[src/rtl/rgb_led_pkg.sv]
// Shared encodings for the RGB LED sequencer: program modes, colour phases
// and LED channel indices.
package rgb_led_pkg;

    localparam logic [1:0] MODE_STEP    = 2'b00;
    localparam logic [1:0] MODE_FADE    = 2'b01;
    localparam logic [1:0] MODE_BLINK   = 2'b10;
    localparam logic [1:0] MODE_BREATHE = 2'b11;

    typedef enum logic [1:0] {
        PH_R = 2'd0,
        PH_G = 2'd1,
        PH_B = 2'd2
    } phase_t;

    localparam int CH_R = 0;
    localparam int CH_G = 1;
    localparam int CH_B = 2;

    // R -> G -> B -> R; the unused encoding recovers to PH_R.
    function automatic phase_t next_phase(input phase_t p);
        case (p)
            PH_R:    return PH_G;
            PH_G:    return PH_B;
            default: return PH_R;
        endcase
    endfunction

endpackage

[src/rtl/sw_debounce.sv]
// Per-bit 2-FF synchroniser followed by a consecutive-mismatch debounce counter.
module sw_debounce #(
    parameter int WIDTH           = 3,
    parameter int DEBOUNCE_CYCLES = 50000
) (
    input  logic             clk,
    input  logic             rst_n,
    input  logic [WIDTH-1:0] i_raw,
    output logic [WIDTH-1:0] o_db
);

    localparam int CW = $clog2(DEBOUNCE_CYCLES + 1);
    localparam logic [CW-1:0] CNT_LAST = CW'(DEBOUNCE_CYCLES - 1);

    logic [WIDTH-1:0] r_sync1;
    logic [WIDTH-1:0] r_sync2;
    logic [WIDTH-1:0] r_db;
    logic [CW-1:0]    r_cnt [WIDTH];

    always_ff @(posedge clk) begin
        if (!rst_n) begin
            r_sync1 <= '0;
            r_sync2 <= '0;
            r_db    <= '0;
            for (int i = 0; i < WIDTH; i++) r_cnt[i] <= '0;
        end else begin
            r_sync1 <= i_raw;
            r_sync2 <= r_sync1;
            // The count only survives an unbroken run of mismatching cycles.
            for (int i = 0; i < WIDTH; i++) begin
                if (r_sync2[i] != r_db[i]) begin
                    if (r_cnt[i] == CNT_LAST) begin
                        r_db[i]  <= r_sync2[i];
                        r_cnt[i] <= '0;
                    end else begin
                        r_cnt[i] <= r_cnt[i] + 1'b1;
                    end
                end else begin
                    r_cnt[i] <= '0;
                end
            end
        end
    end

    assign o_db = r_db;

endmodule

[src/rtl/rgb_led_sequencer.sv]
// Switch-driven RGB LED controller: debounced run/mode select, phase/level
// sequencer, four lighting programs and a per-channel PWM output stage.
module rgb_led_sequencer
    import rgb_led_pkg::*;
#(
    parameter int DEBOUNCE_CYCLES = 50000,
    parameter int PWM_BITS        = 8,
    parameter int STEP_CYCLES     = 12000,
    parameter bit LED_ACTIVE_LOW  = 1'b0
) (
    input  logic       clk,
    input  logic       rst_n,
    input  logic [2:0] sw,
    output logic [2:0] led
);

    localparam int PCW = (STEP_CYCLES > 1) ? $clog2(STEP_CYCLES) : 1;
    localparam logic [PCW-1:0]    PRESC_LAST = PCW'(STEP_CYCLES - 1);
    localparam logic [PWM_BITS:0] FULL       = {1'b1, {PWM_BITS{1'b0}}};
    localparam logic [2:0]        POL        = {3{LED_ACTIVE_LOW}};

    logic [2:0]          w_db;
    logic                w_run;
    logic [1:0]          w_mode;
    logic                w_restart;
    logic                w_tick;
    logic [PWM_BITS:0]   w_lvl_x;
    logic [PWM_BITS-1:0] w_tri;
    logic [PWM_BITS+1:0] w_breathe;
    logic [PWM_BITS:0]   w_duty [3];
    logic [2:0]          w_on;

    logic                r_run_q;
    logic [1:0]          r_mode_q;
    phase_t              r_phase;
    logic [PWM_BITS-1:0] r_lvl;
    logic [PCW-1:0]      r_presc;
    logic [PWM_BITS-1:0] r_pwm;
    logic [2:0]          r_led;

    sw_debounce #(
        .WIDTH           (3),
        .DEBOUNCE_CYCLES (DEBOUNCE_CYCLES)
    ) u_sw_debounce (
        .clk   (clk),
        .rst_n (rst_n),
        .i_raw (sw),
        .o_db  (w_db)
    );

    assign w_run     = w_db[0];
    assign w_mode    = w_db[2:1];
    assign w_restart = (w_run && !r_run_q) || (w_mode != r_mode_q);
    assign w_tick    = (r_presc == PRESC_LAST);
    assign w_lvl_x   = {1'b0, r_lvl};

    // Triangle: rises as 2*lvl in the lower half, falls as 2*(FULL-1-lvl) above.
    assign w_tri     = r_lvl[PWM_BITS-1] ? ~r_lvl : r_lvl;
    assign w_breathe = {1'b0, w_tri, 1'b0};

    always_comb begin
        for (int i = 0; i < 3; i++) w_duty[i] = '0;
        if (w_run) begin
            case (w_mode)
                MODE_STEP: begin
                    case (r_phase)
                        PH_G:    w_duty[CH_G] = FULL;
                        PH_B:    w_duty[CH_B] = FULL;
                        default: w_duty[CH_R] = FULL;
                    endcase
                end
                MODE_FADE: begin
                    case (r_phase)
                        PH_G: begin
                            w_duty[CH_G] = FULL - w_lvl_x;
                            w_duty[CH_B] = w_lvl_x;
                        end
                        PH_B: begin
                            w_duty[CH_B] = FULL - w_lvl_x;
                            w_duty[CH_R] = w_lvl_x;
                        end
                        default: begin
                            w_duty[CH_R] = FULL - w_lvl_x;
                            w_duty[CH_G] = w_lvl_x;
                        end
                    endcase
                end
                MODE_BLINK: begin
                    for (int i = 0; i < 3; i++)
                        w_duty[i] = r_lvl[PWM_BITS-1] ? '0 : FULL;
                end
                default: begin
                    for (int i = 0; i < 3; i++)
                        w_duty[i] = (w_breathe > {1'b0, FULL}) ? FULL
                                                               : w_breathe[PWM_BITS:0];
                end
            endcase
        end
    end

    always_comb begin
        for (int i = 0; i < 3; i++) w_on[i] = ({1'b0, r_pwm} < w_duty[i]);
    end

    // Sequencer: OFF and restart both force PH_R/0/0; restart beats a coincident tick.
    always_ff @(posedge clk) begin
        if (!rst_n) begin
            r_run_q  <= 1'b0;
            r_mode_q <= MODE_STEP;
            r_phase  <= PH_R;
            r_lvl    <= '0;
            r_presc  <= '0;
            r_pwm    <= '0;
            r_led    <= POL;
        end else begin
            r_run_q  <= w_run;
            r_mode_q <= w_mode;
            r_pwm    <= r_pwm + 1'b1;
            r_led    <= w_on ^ POL;
            if (!w_run || w_restart) begin
                r_phase <= PH_R;
                r_lvl   <= '0;
                r_presc <= '0;
            end else if (w_tick) begin
                r_presc <= '0;
                r_lvl   <= r_lvl + 1'b1;
                if (&r_lvl) r_phase <= next_phase(r_phase);
            end else begin
                r_presc <= r_presc + 1'b1;
            end
        end
    end

    assign led = r_led;

endmodule
[config.mk]
export PLATFORM = asap7
export DESIGN_NAME = rgb_led_sequencer
export DESIGN_NICKNAME = d
export VERILOG_FILES = /design/src/rtl/rgb_led_pkg.sv /design/src/rtl/sw_debounce.sv /design/src/rtl/rgb_led_sequencer.sv
export SDC_FILE = /design/constraint.sdc
export NUM_CORES = 1
export LEC_CHECK = 0
export BUFFER_PORTS_ARGS = -buffer_cell BUFx2_ASAP7_75t_R
export CAP_MARGIN = 40
export CORE_UTILIZATION = 58
export CORNER = TC
export CTS_BUF_LIST = BUFx4_ASAP7_75t_R BUFx8_ASAP7_75t_R
export CTS_CLUSTER_SIZE = 16
export DETAILED_ROUTE_END_ITERATION = 16
export PLACE_DENSITY_LB_ADDON = 0.1
export SLEW_MARGIN = 20
export SYNTH_ARGS = -nofsm -noshare
export SYNTH_HDL_FRONTEND = slang
export SYNTH_HIERARCHICAL = 1
export SYNTH_MINIMUM_KEEP_SIZE = 0
export SYNTH_SLANG_ARGS = --single-unit
[constraint.sdc]
# times in ps, capacitances in fF
create_clock -name clk -period 415 [get_ports clk]
set_clock_uncertainty 10 [all_clocks]
set_input_delay 0 -clock clk [delete_from_list [all_inputs] [get_ports clk]]
set_output_delay 0 -clock clk [all_outputs]
set_load 3 [all_outputs]
[asap7_excerpts/config.mk]
# From asap7/config.mk (excerpt)
# The design's config.mk overrides what is set with ?=.
export DONT_USE_CELLS          = *x1p*_ASAP7* *xp*_ASAP7*
export DONT_USE_CELLS          += SDF* ICG*
export IO_PLACER_H             ?= M4
export IO_PLACER_V             ?= M5
export MIN_ROUTING_LAYER       ?= M2
export MIN_CLK_ROUTING_LAYER   ?= M4
export MAX_ROUTING_LAYER       ?= M7
[asap7_excerpts/tech.lef]
# From asap7/lef/asap7_tech_1x_201209.lef (excerpt)
LAYER M1
  TYPE ROUTING ;
  DIRECTION VERTICAL ;
  PITCH 0.036 ;
  WIDTH 0.018 ;
END M1
LAYER M2
  TYPE ROUTING ;
  DIRECTION HORIZONTAL ;
  WIDTH 0.018 ;
  PITCH 0.045 0.036 ;
END M2
LAYER M3
  TYPE ROUTING ;
  DIRECTION VERTICAL ;
  PITCH 0.036 ;
  WIDTH 0.018 ;
END M3
LAYER M4
  TYPE ROUTING ;
  DIRECTION HORIZONTAL ;
  PITCH 0.048 ;
  WIDTH 0.024 ;
END M4
LAYER M5
  TYPE ROUTING ;
  DIRECTION VERTICAL ;
  PITCH 0.048 ;
  WIDTH 0.024 ;
END M5
LAYER M6
  TYPE ROUTING ;
  DIRECTION HORIZONTAL ;
  PITCH 0.064 ;
  WIDTH 0.032 ;
END M6
LAYER M7
  TYPE ROUTING ;
  DIRECTION VERTICAL ;
  PITCH 0.064 ;
  WIDTH 0.032 ;
  TYPE ROUTING ;
  DIRECTION VERTICAL ;
END M7
# From asap7/lef/asap7sc7p5t_28_R_1x_220121a.lef (excerpt)
SITE asap7sc7p5t
  CLASS CORE ;
  SIZE 0.054 BY 0.270 ;
END asap7sc7p5t
[asap7_excerpts/setRC.tcl]
# From asap7/setRC.tcl (excerpt)
# Resistance in kohm and capacitance in fF, per um of wire. Final timing uses extracted values instead.
set_layer_rc -layer M2 -resistance 4.62311E-02 -capacitance 1.84542E-01
set_layer_rc -layer M3 -resistance 3.63251E-02 -capacitance 1.53955E-01
set_layer_rc -layer M4 -resistance 2.03083E-02 -capacitance 1.89434E-01
set_layer_rc -layer M5 -resistance 1.93005E-02 -capacitance 1.71593E-01
set_layer_rc -layer M6 -resistance 1.18619E-02 -capacitance 1.76146E-01
set_layer_rc -layer M7 -resistance 1.25311E-02 -capacitance 1.47030E-01
set_wire_rc -signal -resistance 3.23151E-02 -capacitance 1.73323E-01
set_wire_rc -clock -resistance 5.13971E-02 -capacitance 1.44549E-01
[asap7_excerpts/cells.lib]
/* Parts of the Liberty data used for synthesis and timing (excerpt, values as in the source).
   Cells: for some kinds of gate, the type with the most total area after synthesis (run 1). It also
   covers part of the worst setup path after synthesis (run 1). Delay tables are given for some arcs
   of that path, cut to the rows and columns near its slews and loads. All files have the units and
   conditions of the first. Other cells, attributes and tables are omitted. */
/* asap7/lib/NLDM/asap7sc7p5t_INVBUF_RVT_TT_nldm_220122.lib.gz */
library (asap7sc7p5t_INVBUF_RVT_TT_nldm_211120) {
  delay_model : table_lookup;
  capacitive_load_unit (1,ff);
  leakage_power_unit : "1pW";
  time_unit : "1ps";
  voltage_unit : "1V";
  nom_temperature : 25;
  nom_voltage : 0.7;
  operating_conditions (PVT_0P7V_25C) {
    process : 1;
    temperature : 25;
    voltage : 0.7;
  }
  lu_table_template (delay_template_7x7_x1) {
    variable_1 : input_net_transition;
    variable_2 : total_output_net_capacitance;
  }
  cell (BUFx3_ASAP7_75t_R) {
    area : 0.08748;
    pin (Y) {
      direction : output;
      function : "A";
      timing () {
        related_pin : "A";
        timing_sense : positive_unate;
        timing_type : combinational;
        cell_fall (delay_template_7x7_x1) {
          index_1 ("10, 20, 40");
          index_2 ("2.88, 5.76");
          values ( \
            "20.5664, 24.3236", \
            "24.2364, 27.9728", \
            "30.5576, 34.4179" \
          );
        }
      }
    }
    pin (A) {
      direction : input;
      capacitance : 0.62959;
      rise_capacitance : 0.62959;
      fall_capacitance : 0.629566;
    }
  }
}
/* asap7/lib/NLDM/asap7sc7p5t_OA_RVT_TT_nldm_211120.lib.gz */
library (asap7sc7p5t_OA_RVT_TT_nldm_211120) {
  lu_table_template (delay_template_7x7_x1) {
    variable_1 : input_net_transition;
    variable_2 : total_output_net_capacitance;
  }
  cell (OA21x2_ASAP7_75t_R) {
    area : 0.10206;
    pin (Y) {
      direction : output;
      function : "(A1 * B) + (A2 * B)";
      timing () {
        related_pin : "A1";
        timing_sense : positive_unate;
        timing_type : combinational;
        cell_rise (delay_template_7x7_x1) {
          index_1 ("5, 10, 20, 40");
          index_2 ("1.44, 2.88");
          values ( \
            "21.0349, 24.7127", \
            "22.5516, 26.2269", \
            "25.8528, 29.4723", \
            "31.4207, 35.1185" \
          );
        }
      }
    }
    pin (A1) {
      direction : input;
      capacitance : 0.554684;
      rise_capacitance : 0.547145;
      fall_capacitance : 0.554684;
    }
    pin (A2) {
      direction : input;
      capacitance : 0.584891;
      rise_capacitance : 0.583924;
      fall_capacitance : 0.584891;
    }
    pin (B) {
      direction : input;
      capacitance : 0.572654;
      rise_capacitance : 0.572654;
      fall_capacitance : 0.565111;
    }
  }
}
/* asap7/lib/NLDM/asap7sc7p5t_SEQ_RVT_TT_nldm_220123.lib */
library (asap7sc7p5t_SEQ_RVT_TT_nldm_220123) {
  lu_table_template (delay_template_7x7) {
    variable_1 : input_net_transition;
    variable_2 : total_output_net_capacitance;
  }
  cell (DFFHQNx1_ASAP7_75t_R) {
    area : 0.2916;
    leakage_power () {
      value : 229.737;
    }
    pin (QN) {
      direction : output;
      function : "IQN";
      timing () {
        related_pin : "CLK";
        timing_sense : non_unate;
        timing_type : rising_edge;
        cell_fall (delay_template_7x7) {
          index_1 ("5, 10");
          index_2 ("2.88, 5.76");
          values ( \
            "58.9449, 71.3712", \
            "60.6831, 73.1098" \
          );
        }
      }
    }
    pin (CLK) {
      direction : input;
      capacitance : 0.474736;
      rise_capacitance : 0.474467;
      fall_capacitance : 0.474736;
    }
    pin (D) {
      direction : input;
      capacitance : 0.558822;
      rise_capacitance : 0.558822;
      fall_capacitance : 0.555706;
    }
    ff (IQN,IQNN) {
      clocked_on : "CLK";
      next_state : "!D";
    }
  }
}
/* asap7/lib/NLDM/asap7sc7p5t_SIMPLE_RVT_TT_nldm_211120.lib.gz */
library (asap7sc7p5t_SIMPLE_RVT_TT_nldm_211120) {
  lu_table_template (delay_template_7x7_x1) {
    variable_1 : input_net_transition;
    variable_2 : total_output_net_capacitance;
  }
  cell (AND3x1_ASAP7_75t_R) {
    area : 0.08748;
    leakage_power () {
      value : 100.76;
    }
    pin (Y) {
      direction : output;
      function : "(A * B * C)";
    }
    pin (A) {
      direction : input;
      capacitance : 0.589755;
      rise_capacitance : 0.589102;
      fall_capacitance : 0.589755;
    }
    pin (B) {
      direction : input;
      capacitance : 0.553015;
      rise_capacitance : 0.553015;
      fall_capacitance : 0.541101;
    }
    pin (C) {
      direction : input;
      capacitance : 0.55229;
      rise_capacitance : 0.55229;
      fall_capacitance : 0.539277;
    }
  }
  cell (NAND2x1_ASAP7_75t_R) {
    area : 0.08748;
    leakage_power () {
      value : 91.2355;
    }
    pin (Y) {
      direction : output;
      function : "(!A) + (!B)";
    }
    pin (A) {
      direction : input;
      capacitance : 0.990183;
      rise_capacitance : 0.990183;
      fall_capacitance : 0.953971;
    }
    pin (B) {
      direction : input;
      capacitance : 0.990331;
      rise_capacitance : 0.988843;
      fall_capacitance : 0.990331;
    }
  }
  cell (NOR3x1_ASAP7_75t_R) {
    area : 0.16038;
    pin (Y) {
      direction : output;
      function : "(!A * !B * !C)";
      timing () {
        related_pin : "C";
        timing_sense : negative_unate;
        timing_type : combinational;
        cell_rise (delay_template_7x7_x1) {
          index_1 ("10, 20, 40");
          index_2 ("0.72, 1.44");
          values ( \
            "13.4877, 16.3987", \
            "15.7965, 18.8082", \
            "18.843, 22.2497" \
          );
        }
      }
    }
    pin (A) {
      direction : input;
      capacitance : 1.31584;
      rise_capacitance : 1.31584;
      fall_capacitance : 1.31276;
    }
    pin (B) {
      direction : input;
      capacitance : 1.27821;
      rise_capacitance : 1.22697;
      fall_capacitance : 1.27821;
    }
    pin (C) {
      direction : input;
      capacitance : 1.2352;
      rise_capacitance : 1.17855;
      fall_capacitance : 1.2352;
    }
  }
  cell (OR3x1_ASAP7_75t_R) {
    area : 0.08748;
    pin (Y) {
      direction : output;
      function : "(A) + (B) + (C)";
      timing () {
        related_pin : "A";
        timing_sense : positive_unate;
        timing_type : combinational;
        cell_fall (delay_template_7x7_x1) {
          index_1 ("20, 40, 80");
          index_2 ("1.44, 2.88, 5.76");
          values ( \
            "33.2429, 39.1567, 49.4658", \
            "38.7962, 44.7739, 55.0552", \
            "47.0516, 53.1983, 63.8639" \
          );
        }
      }
      timing () {
        related_pin : "C";
        timing_sense : positive_unate;
        timing_type : combinational;
        cell_fall (delay_template_7x7_x1) {
          index_1 ("20, 40");
          index_2 ("2.88, 5.76");
          values ( \
            "40.6799, 50.9759", \
            "44.4442, 54.7112" \
          );
        }
      }
    }
    pin (A) {
      direction : input;
      capacitance : 0.591509;
      rise_capacitance : 0.591509;
      fall_capacitance : 0.589412;
    }
    pin (B) {
      direction : input;
      capacitance : 0.553062;
      rise_capacitance : 0.541743;
      fall_capacitance : 0.553062;
    }
    pin (C) {
      direction : input;
      capacitance : 0.553348;
      rise_capacitance : 0.540973;
      fall_capacitance : 0.553348;
    }
  }
}
# == The excerpt's cells in the synthesized netlist (run 1) ==
# synth_cell_usage
cell,n,area_um2
DFFHQNx1,95,27.702
AND3x1,80,6.998
NAND2x1,47,4.112
OR3x1,41,3.587
OA21x2,21,2.143
NOR3x1,4,0.642
BUFx3,3,0.262
types not in the excerpt (28),335,35.021
all cells,626,80.467

# == Slew, load and delay along the worst setup path after synthesis (run 1) ==
# Ideal clock, no wire load.
# synth_path_start
kind,reg-to-reg
launch_clock_arrival_ps,0.0
# synth_arcs
cell,arc,edges,input_transition_ps,fanout,load_cap_fF,arc_delay_ps,t_out_ps
DFFHQNx1,CLK to QN,rise to fall,0.0,4,3.20,58.6,58.6
OR3x1,A to Y,fall to fall,37.0,4,2.65,43.0,101.6
OR3x1,C to Y,fall to fall,25.0,5,3.35,43.3,144.9
OR5x1,C to Y,fall to fall,29.3,1,0.63,47.4,192.3
BUFx3,A to Y,fall to fall,15.5,9,5.61,26.1,218.4
OR4x1,D to Y,fall to fall,17.2,4,2.60,48.4,266.8
OR2x2,B to Y,fall to fall,27.0,5,3.16,33.4,300.2
OR5x1,E to Y,fall to fall,17.2,5,3.83,63.6,363.8
NOR3x1,C to Y,fall to rise,37.7,1,0.55,17.7,381.5
OA21x2,A1 to Y,rise to rise,17.0,1,0.56,22.7,404.2
# synth_capture
t_arrival_ps,404.2
required_ps,387.1
path_slack_ps,-17.1

==> results of run 1 <==
[per-stage QoR]
| stage | util, % | setup TNS [ps] | total power, mW | hold slack [ps] | cell area, um^2 |
|---|---|---|---|---|---|
| after global placement | 60.3 | 0 | 0.294 | 14.0 | 82.0 |
| after global routing | 62.9 | 0 | 0.454 | 0.712 | 85.6 |
| after detailed placement | 60.3 | 0 | 0.294 | 14.2 | 82.0 |
| final | 62.9 | 0 | 0.441 | 5.89 | 85.6 |
| after floorplan | - | -11.3 | 0.293 | -9.54 | 80.5 |
| after CTS | 62.8 | 0 | 0.445 | 2.14 | 85.4 |
[power groups by stage]
| stage | Combinational (mW) | Clock (mW) | Sequential [mW] |
|---|---|---|---|
| after floorplan | 0.00873 | 0 | 0.284 |
| after global placement | 0.00915 | 0 | 0.285 |
| after detailed placement | 0.00928 | 0 | 0.285 |
| after CTS | 0.0118 | 0.160 | 0.273 |
| after global routing | 0.0126 | 0.168 | 0.273 |
| final | 0.0119 | 0.157 | 0.273 |
[logic make-up (layout without fill, tap and decap cells)]
| family | after synthesis | count (layout) |
|---|---|---|
| buffers and inverters | 70 | 89 |
| adder cells (fa/ha/maj) | 4 | 4 |
| flip-flops | 95 | 95 |
| XOR/XNOR | 40 | 40 |
| AND/OR/NAND/NOR | 286 | 286 |
| AO/OA/AOI/OAI | 131 | 131 |
[timing repair]
action,4_1_cts,5_1_grt
endpoints found under the setup margin,0,2
endpoints found under the hold margin,25,1
setup buffers,0,1
hold buffers,16,1
[cells in the final DEF, fill, tap and decap left out, drive strengths merged, types with 6 or more instances in the layout]
master / instances
BUF: 48
AO21: 27
AO221: 6
OA211: 23
XNOR2: 17
AND2: 41
OR4: 23
OA21: 21
OAI21: 30
OR2: 20
DFFHQN: 95
XOR2: 23
OR5: 7
OR3: 41
INV: 38
AND4: 12
AND3: 86
AO32: 7
NAND2: 47
[per-layer routing]
| layer | global-route usage (%) | vias up | wire length [um] |
|---|---|---|---|
| M7 | 0 | - | 0 |
| M6 | 0 | 0 | 0 |
| M5 | 2.31 | 0 | 24 |
| M4 | 2.01 | 21 | 82 |
| M3 | 16.3 | 209 | 627 |
| M2 | 20.2 | 2943 | 535 |
| M1 | - | 2268 | - |
[state kept, by name, summed over array words and instances, names as in the netlist, 3 cells and up]
register and count:
u_sw_debounce/r_sync2 3, r_pwm 8, r_presc 14, r_lvl 8, u_sw_debounce/r_sync1 3, led 3, u_sw_debounce/o_db 3, u_sw_debounce/r_cnt 48
[layout make-up]
class	count	area share, %
Timing Repair Buffer	39	3.58
Multi-Input combinational cell	461	56.7
Clock buffer	9	1.07
Sequential cell	95	32.4
Tap cell	86	2.93
Clock inverter	7	1.58
Inverter	34	1.74
[worst register-to-register path: cells and delay by family, from the launching register on]
kind | cells | stage delay (ps)
flops | 1 | 63
compound gates | 1 | 23
simple gates | 7 | 304
[path summary, 6_finish.rpt]
| kind | end | slack [ps] | cells past startpoint |
|---|---|---|---|
| min reg2reg | u_sw_debounce/r_sync2[1] | 45 | 2 |
| min | u_sw_debounce/r_sync1[1] | 6 | 6 |
| max | r_phase[1] | 13 | 8 |
| max reg2reg | r_phase[1] | 13 | 8 |
==> impl_results.md, run 1 <==
- Status: completed
- Start point of the critical path: r_presc[1]
- Number of CTS-inserted buffers: 9
- Top cell types by occurrence after synthesis: 95 x DFFHQNx1, 80 x AND3x1, 47 x NAND2x1
- Antenna-violating nets left: 0
- Logic pwr share: 2.7%
- Number of distinct standard cells referenced by the synthesized netlist: 35
- Worst Path Arrival: 457 ps
- Share of async-settable or async-resettable flops after synthesis: 0%
- Layout-stage area growth over the synthesis result: 6.34%
- Half-perimeter wire length after placement: 903 um
- Area occupied by multi-input gates: 48.5 um^2
- Worst path setup slack after routing: 12.8 ps
- Clock tree from TritonCTS: built
- Vertical extent of the die: 13.8 um
- Final cell count without fillers: 731
- Internal power: 0.329 mW
- Setup repair after global routing missed its margin: false
- Static Leakage: 85.3 nW
- Relative contribution of sequential cells to total power: 61.8%
- Dominant combinational cell family by area after synthesis: simple AND/OR/NAND/NOR gates
- Placed cell count: 697
- Total of max-cap violations: 0
- Clock Root Buffer: BUFx4
- Crit-path max cell delay: 63 ps
- X dimension of the die: 13.8 um
- Gate Count Post-Synth: 626
- Setup crit end kind: flip-flop
- Pin count of the biggest net entering global routing: 29
- Clock share of power: 35.5%
- Length of the first detailed-routing pass in iterations: 4
- Proportion of layout cells with a drive suffix above 1: 34.1%
- Maximum frequency from static timing analysis: 2.49 GHz
- Crit path launch type: flip-flop
- Cell row count: 43
- Starting density of the core: 59.1%
- Total count of hold-check failures in the final report: 0
- Fraction of the mapped netlist area in adder cells: 0.652%
- Io pins: 8
- Synth Cell Area: 80.5 um^2
- Number of buffers added on ports: 7
- Flip-flop cell with the highest count after synthesis: DFFHQNx1
- Clock insertion delay at the later pin of the skew report: 68 ps
- Maximum fanout along the worst path: 5
- Post-synthesis sequential area ratio: 34.4%
- Syn Nets: 631
- Drt wl/cell: 1.74 um
- Sum of buffers and inverters on the critical path: 0
- Synthesis Warnings: 33
- Required time reported for the critical path endpoint: 470 ps
- Register area: 27.7 um^2
- # clock sinks: 95
- CTS clock-pin slew for the worst setup and hold paths: 30 ps
- Slowest-stage cell, CP: DFFHQNx1
- Wire length of the first global-routing pass: 2170 um
- Worst setup slack after placement: 11.0 ps
- Compound-gate portion of the synthesized area: 18.9%
- Type of the most critical hold path: in -> reg
- Syn avg cell area: 0.129 um^2
- Worst slew margin relative to its limit: 64.3%
- Startpoint of the worst hold path: sw[1]
- Sum of routed wire length over all layers: 1270 um
- Fraction of post-synthesis cell area in the top cell type by area: 34.4%
- Portion of the clock cycle consumed by the worst path in the final layout: 96.9%
- Switching part of the total: 25.5%
- Cell types occupying the most area after synthesis: DFFHQNx1 34%, AND3x1 8.7%, NAND2x1 5.1%, XOR2x2 4.6%, OR3x1 4.5%
- Total track usage: 8.38%
- FF+latch count, synth: 95
- Drt via density: 7.44
- Iteration-0 DRC count of the detailed router: 154
- Critical-path cell list: OR3x1, OR3x1, OR5x1, OR4x1, OR2x2, OR5x1, AND2x2, OA21x2
- Top delay family on crit path: simple AND/OR/NAND/NOR gates
- Post-CTS resize count: 0
- Diodes inserted: 0
- Via count of the first global-routing pass: 4,910
- Dominant cell by count in the synthesized netlist: DFFHQNx1
- Fill cell count: 716
- Net count reported at finish: 645
- Max VDD drop: 2920 uV
- Area inside the core boundary: 136 um^2
- DIE AREA: 190 um^2
- Power spent charging and discharging nets: 0.113 mW
- Via count: 5,441
- Number of pins with negative max-slew slack in the final report: 0
- Final setup viols: 0
- Count of H-tree levels built during CTS: 3
- Most area-hungry cell type in the Yosys netlist: DFFHQNx1
- Max Buffers Root-to-Sink: 2
- Crit Path Class: reg -> reg
- Crit path time final: 402 ps
- Post-synthesis share of cell area spent on and, or, nand and nor gates: 32.8%
- Routability-driven placement congestion ratio: 0.522
- Total power divided by cell area: 5160 nW/um^2
- Remaining design rule violation count: 0
- Startpoint of the lowest-slack register-to-register path: r_presc[1]
- Overall overflow remaining after global route: 0
- XOR/XNOR share of the synthesized area: 7.97%
- Slew at the pin with the worst max-slew slack: 114 ps
(Power assumes the default switching activity.)
==> run 2, diff against run 1 <==
--- a/config.mk
+++ b/config.mk
@@ -7,9 +7,8 @@
 export LEC_CHECK = 0
 export BUFFER_PORTS_ARGS = -buffer_cell BUFx2_ASAP7_75t_R
 export CAP_MARGIN = 40
-export CORE_UTILIZATION = 58
+export CORE_UTILIZATION = 57
 export CORNER = TC
-export CTS_BUF_LIST = BUFx4_ASAP7_75t_R BUFx8_ASAP7_75t_R
 export CTS_CLUSTER_SIZE = 16
 export DETAILED_ROUTE_END_ITERATION = 16
 export PLACE_DENSITY_LB_ADDON = 0.1
==> impl_results.md, run 2 (synthesis results as in run 1) <==
- Sum of routed wire length over all layers: 1320 um
- Sum of buffers and inverters on the critical path: 0
- Static Leakage: 84.9 nW
- Routability-driven placement congestion ratio: 0.550
- Length of the first detailed-routing pass in iterations: 4
- Crit Path Class: reg -> reg
- Top register by number of flip-flops: u_sw_debounce/r_cnt
- Vertical extent of the die: 13.9 um
- Io pins: 8
- Half-perimeter wire length after placement: 929 um
- Clock Root Buffer: BUFx4
- Worst slew margin relative to its limit: 59.4%
- Total count of hold-check failures in the final report: 0
- DIE AREA: 193 um^2
- Pin count of the biggest net entering global routing: 29
- Overall overflow remaining after global route: 0
- Power spent charging and discharging nets: 0.105 mW
- Number of CTS-inserted buffers: 9
- Top delay family on crit path: simple AND/OR/NAND/NOR gates
- Clock insertion delay at the later pin of the skew report: 69 ps
- Diodes inserted: 0
- Internal power: 0.331 mW
- Total track usage: 8.36%
- Crit path launch type: flip-flop
- Final setup viols: 0
- Slowest-stage cell, CP: DFFHQNx1
- # clock sinks: 95
- Switching part of the total: 24.1%
- Worst setup slack after placement: 14.4 ps
- Area inside the core boundary: 137 um^2
- Total of max-cap violations: 0
- Worst Path Arrival: 458 ps
- Number of flip-flops under the largest register name: 48
- Crit-path max cell delay: 65 ps
- Setup crit end kind: flip-flop
- Required time reported for the critical path endpoint: 471 ps
- Relative contribution of sequential cells to total power: 62.5%
- CTS clock-pin slew for the worst setup and hold paths: 31 ps
- Antenna-violating nets left: 0
- X dimension of the die: 13.9 um
- Proportion of layout cells with a drive suffix above 1: 34.0%
- Total power divided by cell area: 5130 nW/um^2
- Setup fix buffers added after clock tree synthesis: 0
- Setup repair after global routing missed its margin: false
- Most frequent standard cell in the layout excluding fill and tap cells: DFFHQNx1
- Remaining design rule violation count: 0
- Critical-path cell list: OR3x1, OR3x1, OR5x1, OR4x1, OR2x2, OR5x1, AND2x2, OA21x2
- Via count of the first global-routing pass: 4,905
- Drt wl/cell: 1.80 um
- Crit path time final: 402 ps
- Max Buffers Root-to-Sink: 2
- Starting density of the core: 58.6%
- Top library cells by usage in the layout, fill and taps aside: 95 x DFFHQNx1, 80 x AND3x1, 47 x NAND2x1
- Drt via density: 7.56
- Net count reported at finish: 644
- Max VDD drop: 2820 uV
- Slew at the pin with the worst max-slew slack: 130 ps
- Cell row count: 43
- Number of buffers added on ports: 7
- Post-Route Setup TNS: 0 ps
- Wire length of the first global-routing pass: 2170 um
- Final total power: 0.436 mW
- Layout-stage area growth over the synthesis result: 5.67%
- Portion of the clock cycle consumed by the worst path in the final layout: 96.9%
- Iteration-0 DRC count of the detailed router: 122
- Largest regs: u_sw_debounce/r_cnt x48, r_presc x14
- Count of H-tree levels built during CTS: 3
- Clock share of power: 34.7%
- Worst path setup slack after routing: 12.8 ps
- Via count: 5,522
- Maximum frequency from static timing analysis: 2.49 GHz
- Number of pins with negative max-slew slack in the final report: 0
- Type of the most critical hold path: in -> reg
- Maximum fanout along the worst path: 5
- Status: completed
- Logic pwr share: 2.7%
- Clock tree from TritonCTS: built
## run 2: changes by cell type in the layout (fill, tap and decap cells not counted), sizes merged
| cell | change |
|---|---|
| CKINVDC | -2 |
| BUF | +1 |
## run 2: layer usage
metal	wire, um	vias up	global-route usage [%]
M6	0	0	0
M5	19	0	1.93
M7	0	-	0
M4	69	17	2.40
M1	-	2266	-
M3	670	187	17.6
M2	555	3052	18.6
## run 2: final timing paths
kind | slack, ps | to | depth (start not counted) | startpoint
min | 3 | led[1] | 5 | rst_n
max | 13 | r_phase[1] | 8 | r_presc[1]
max reg2reg | 13 | r_phase[1] | 8 | r_presc[1]
min reg2reg | 46 | u_sw_debounce/r_sync2[0] | 2 | u_sw_debounce/r_sync1[0]
## run 2: power groups by stage
| stage | clock (mW) | sequential (mW) | combinational, mW |
|---|---|---|---|
| global placement | 0 | 0.285 | 0.00913 |
| global route | 0.162 | 0.273 | 0.0127 |
| finish | 0.152 | 0.273 | 0.0120 |
| floorplan | 0 | 0.284 | 0.00873 |
| detailed placement | 0 | 0.285 | 0.00927 |
| CTS | 0.154 | 0.273 | 0.0117 |
## run 2: per-stage QoR
step | hold slack (ps) | instances | instance area [um^2] | utilization [%]
2_1_floorplan | -9.54 | 626 | 80.5 | -
3_3_place_gp | 12.8 | 697 | 82.0 | 59.7
3_5_place_dp | 12.7 | 697 | 82.0 | 59.7
4_1_cts | 1.21 | 728 | 84.9 | 61.8
5_1_grt | 0.930 | 730 | 85.0 | 61.9
6_report | 2.87 | 730 | 85.0 | 61.9
## run 2: layout make-up
| class | instances | area (um^2) |
|---|---|---|
| clock inverters | 5 | 0.714 |
| inverters | 34 | 1.49 |
| clock buffers | 11 | 1.11 |
| fillers | 717 | 52.3 |
| well taps | 86 | 2.51 |
| repair buffers | 38 | 2.97 |
| multi-input cells | 461 | 48.5 |
| flip-flops and latches | 95 | 27.7 |
## run 2: worst register-to-register path: stages (launching register included)
cell,delay [ps]
DFFHQNx1,65
OR3x1,44
OR3x1,36
OR5x1,51
OR4x1,47
OR2x2,35
OR5x1,60
AND2x2,31
OA21x2,23
## run 2: what timing repair did
action | CTS | global route
resized for setup | 0 | 0
hold endpoints to repair | 23 | 2
hold buffers | 15 | 2
==> run 3, diff against run 2 <==
--- a/config.mk
+++ b/config.mk
@@ -12,6 +12,7 @@
 export CTS_CLUSTER_SIZE = 16
 export DETAILED_ROUTE_END_ITERATION = 16
 export PLACE_DENSITY_LB_ADDON = 0.1
+export RECOVER_POWER = 50
 export SLEW_MARGIN = 20
 export SYNTH_ARGS = -nofsm -noshare
 export SYNTH_HDL_FRONTEND = slang
==> impl_results.md, run 3 (synthesis results as in run 1) <==
- Number of buffers inserted for hold repair after clock tree synthesis: 15
- Io pins: 8
- Most frequent standard cell in the layout excluding fill and tap cells: DFFHQNx1
- Portion of the clock cycle consumed by the worst path in the final layout: 97.0%
- Total track usage: 8.36%
- Worst slew margin relative to its limit: 59.6%
- Drt via density: 7.54
- Routability-driven placement congestion ratio: 0.550
- Clock insertion delay at the later pin of the skew report: 69 ps
- Slew at the pin with the worst max-slew slack: 129 ps
- DIE AREA: 193 um^2
- CTS clock-pin slew for the worst setup and hold paths: 31 ps
- Static Leakage: 84.8 nW
- Final setup viols: 0
- R2R Setup Slk: 13 ps
- Setup crit end kind: flip-flop
- Remaining design rule violation count: 0
- Layout-stage area growth over the synthesis result: 5.64%
- Half-perimeter wire length after placement: 929 um
- Number of flip-flops under the largest register name: 48
- Worst Path Arrival: 459 ps
- Setup repair after global routing missed its margin: false
- Setup fix buffers added after clock tree synthesis: 0
- Pin count of the biggest net entering global routing: 29
- Maximum frequency from static timing analysis: 2.49 GHz
- Final cell count without fillers: 730
- Post-CTS resize count: 0
- Top library cells by usage in the layout, fill and taps aside: 95 x DFFHQNx1, 80 x AND3x1, 47 x NAND2x1
- Count of H-tree levels built during CTS: 3
- Crit path time final: 402 ps
- Max VDD drop: 2820 uV
- Length of the first detailed-routing pass in iterations: 4
- Via count of the first global-routing pass: 4,905
- Number of buffers added on ports: 7
- Total count of hold-check failures in the final report: 0
- Area inside the core boundary: 137 um^2
- Status: completed
- Cell row count: 43
- Number of CTS-inserted buffers: 9
- Net count reported at finish: 644
- Startpoint of the lowest-slack register-to-register path: r_presc[1]
- Diodes inserted: 0
- Wire length of the first global-routing pass: 2170 um
- Clock Root Buffer: BUFx4
- Vertical extent of the die: 13.9 um
- Crit Path Class: reg -> reg
- Crit path launch type: flip-flop
- Starting density of the core: 58.6%
- Start point of the critical path: r_presc[1]
- Maximum fanout along the worst path: 5
- Type of the most critical hold path: in -> reg
- Antenna-violating nets left: 0
- Max Buffers Root-to-Sink: 2
- Largest regs: u_sw_debounce/r_cnt x48, r_presc x14
- Via count: 5,501
- Fill cell count: 716
- # clock sinks: 95
- Overall overflow remaining after global route: 0
- Iteration-0 DRC count of the detailed router: 113
- Required time reported for the critical path endpoint: 471 ps
- Proportion of layout cells with a drive suffix above 1: 34.0%
- Hold slack final: 2.99 ps
- X dimension of the die: 13.9 um
- Total power divided by cell area: 5140 nW/um^2
- Number of pins with negative max-slew slack in the final report: 0
- Clock tree from TritonCTS: built
- Top register by number of flip-flops: u_sw_debounce/r_cnt
- Placed cell count: 697
- Sum of routed wire length over all layers: 1310 um
- Startpoint of the worst hold path: rst_n
- Total of max-cap violations: 0
- Drt wl/cell: 1.80 um
run 3: final timing paths:
kind,end,cells after the start
worst max-delay path,r_phase[1],8
worst min-delay path,led[1],5
worst max register to register,r_phase[1],8
worst min register to register,u_sw_debounce/r_sync2[0],2
run 3: power by group:
group / leakage, nW / switching, mW / total (mW) / internal [mW]
combinational: 62.1 / 0.00479 / 0.0120 / 0.00711
clock: 1.89 / 0.0985 / 0.152 / 0.0535
sequential: 20.8 / 0.00230 / 0.273 / 0.271
run 3: worst max-delay path: stages (launching register included):
cell and delay (ps):
DFFHQNx1 65, OR3x1 44, OR3x1 36, OR5x1 51, OR4x1 47, OR2x2 34, OR5x1 60, AND2x2 31
OA21x2 23
run 3: layout make-up:
class,instances,area [um^2],area share [%]
clock buffers,11,1.11,1.30
clock inverters,5,0.714,0.840
inverters,34,1.49,1.75
multi-input cells,461,48.5,57.1
flip-flops and latches,95,27.7,32.6
well taps,86,2.51,2.95
repair buffers,38,2.95,3.46
run 3: per-layer routing:
metal  vias to the layer above  GRT usage, %  wire length, um
M3                         212          17.6              671
M5                           0          1.93               16
M6                           0             0                0
M1                        2266             -                -
M4                          12          2.40               75
M7                           -             0                0
M2                        3011          18.6              550
run 3: metrics by stage:
stage          power [mW]  setup slack, ps  area, um^2  utilization (%)  TNS, ps
2_1_floorplan       0.293            -6.07        80.5                -    -11.3
3_3_place_gp        0.294             21.1        82.0             59.7        0
3_5_place_dp        0.294             14.4        82.0             59.7        0
4_1_cts             0.439             11.4        84.9             61.8        0
5_1_grt             0.447             1.91        85.0             61.9        0
6_report            0.437             12.6        85.0             61.9        0
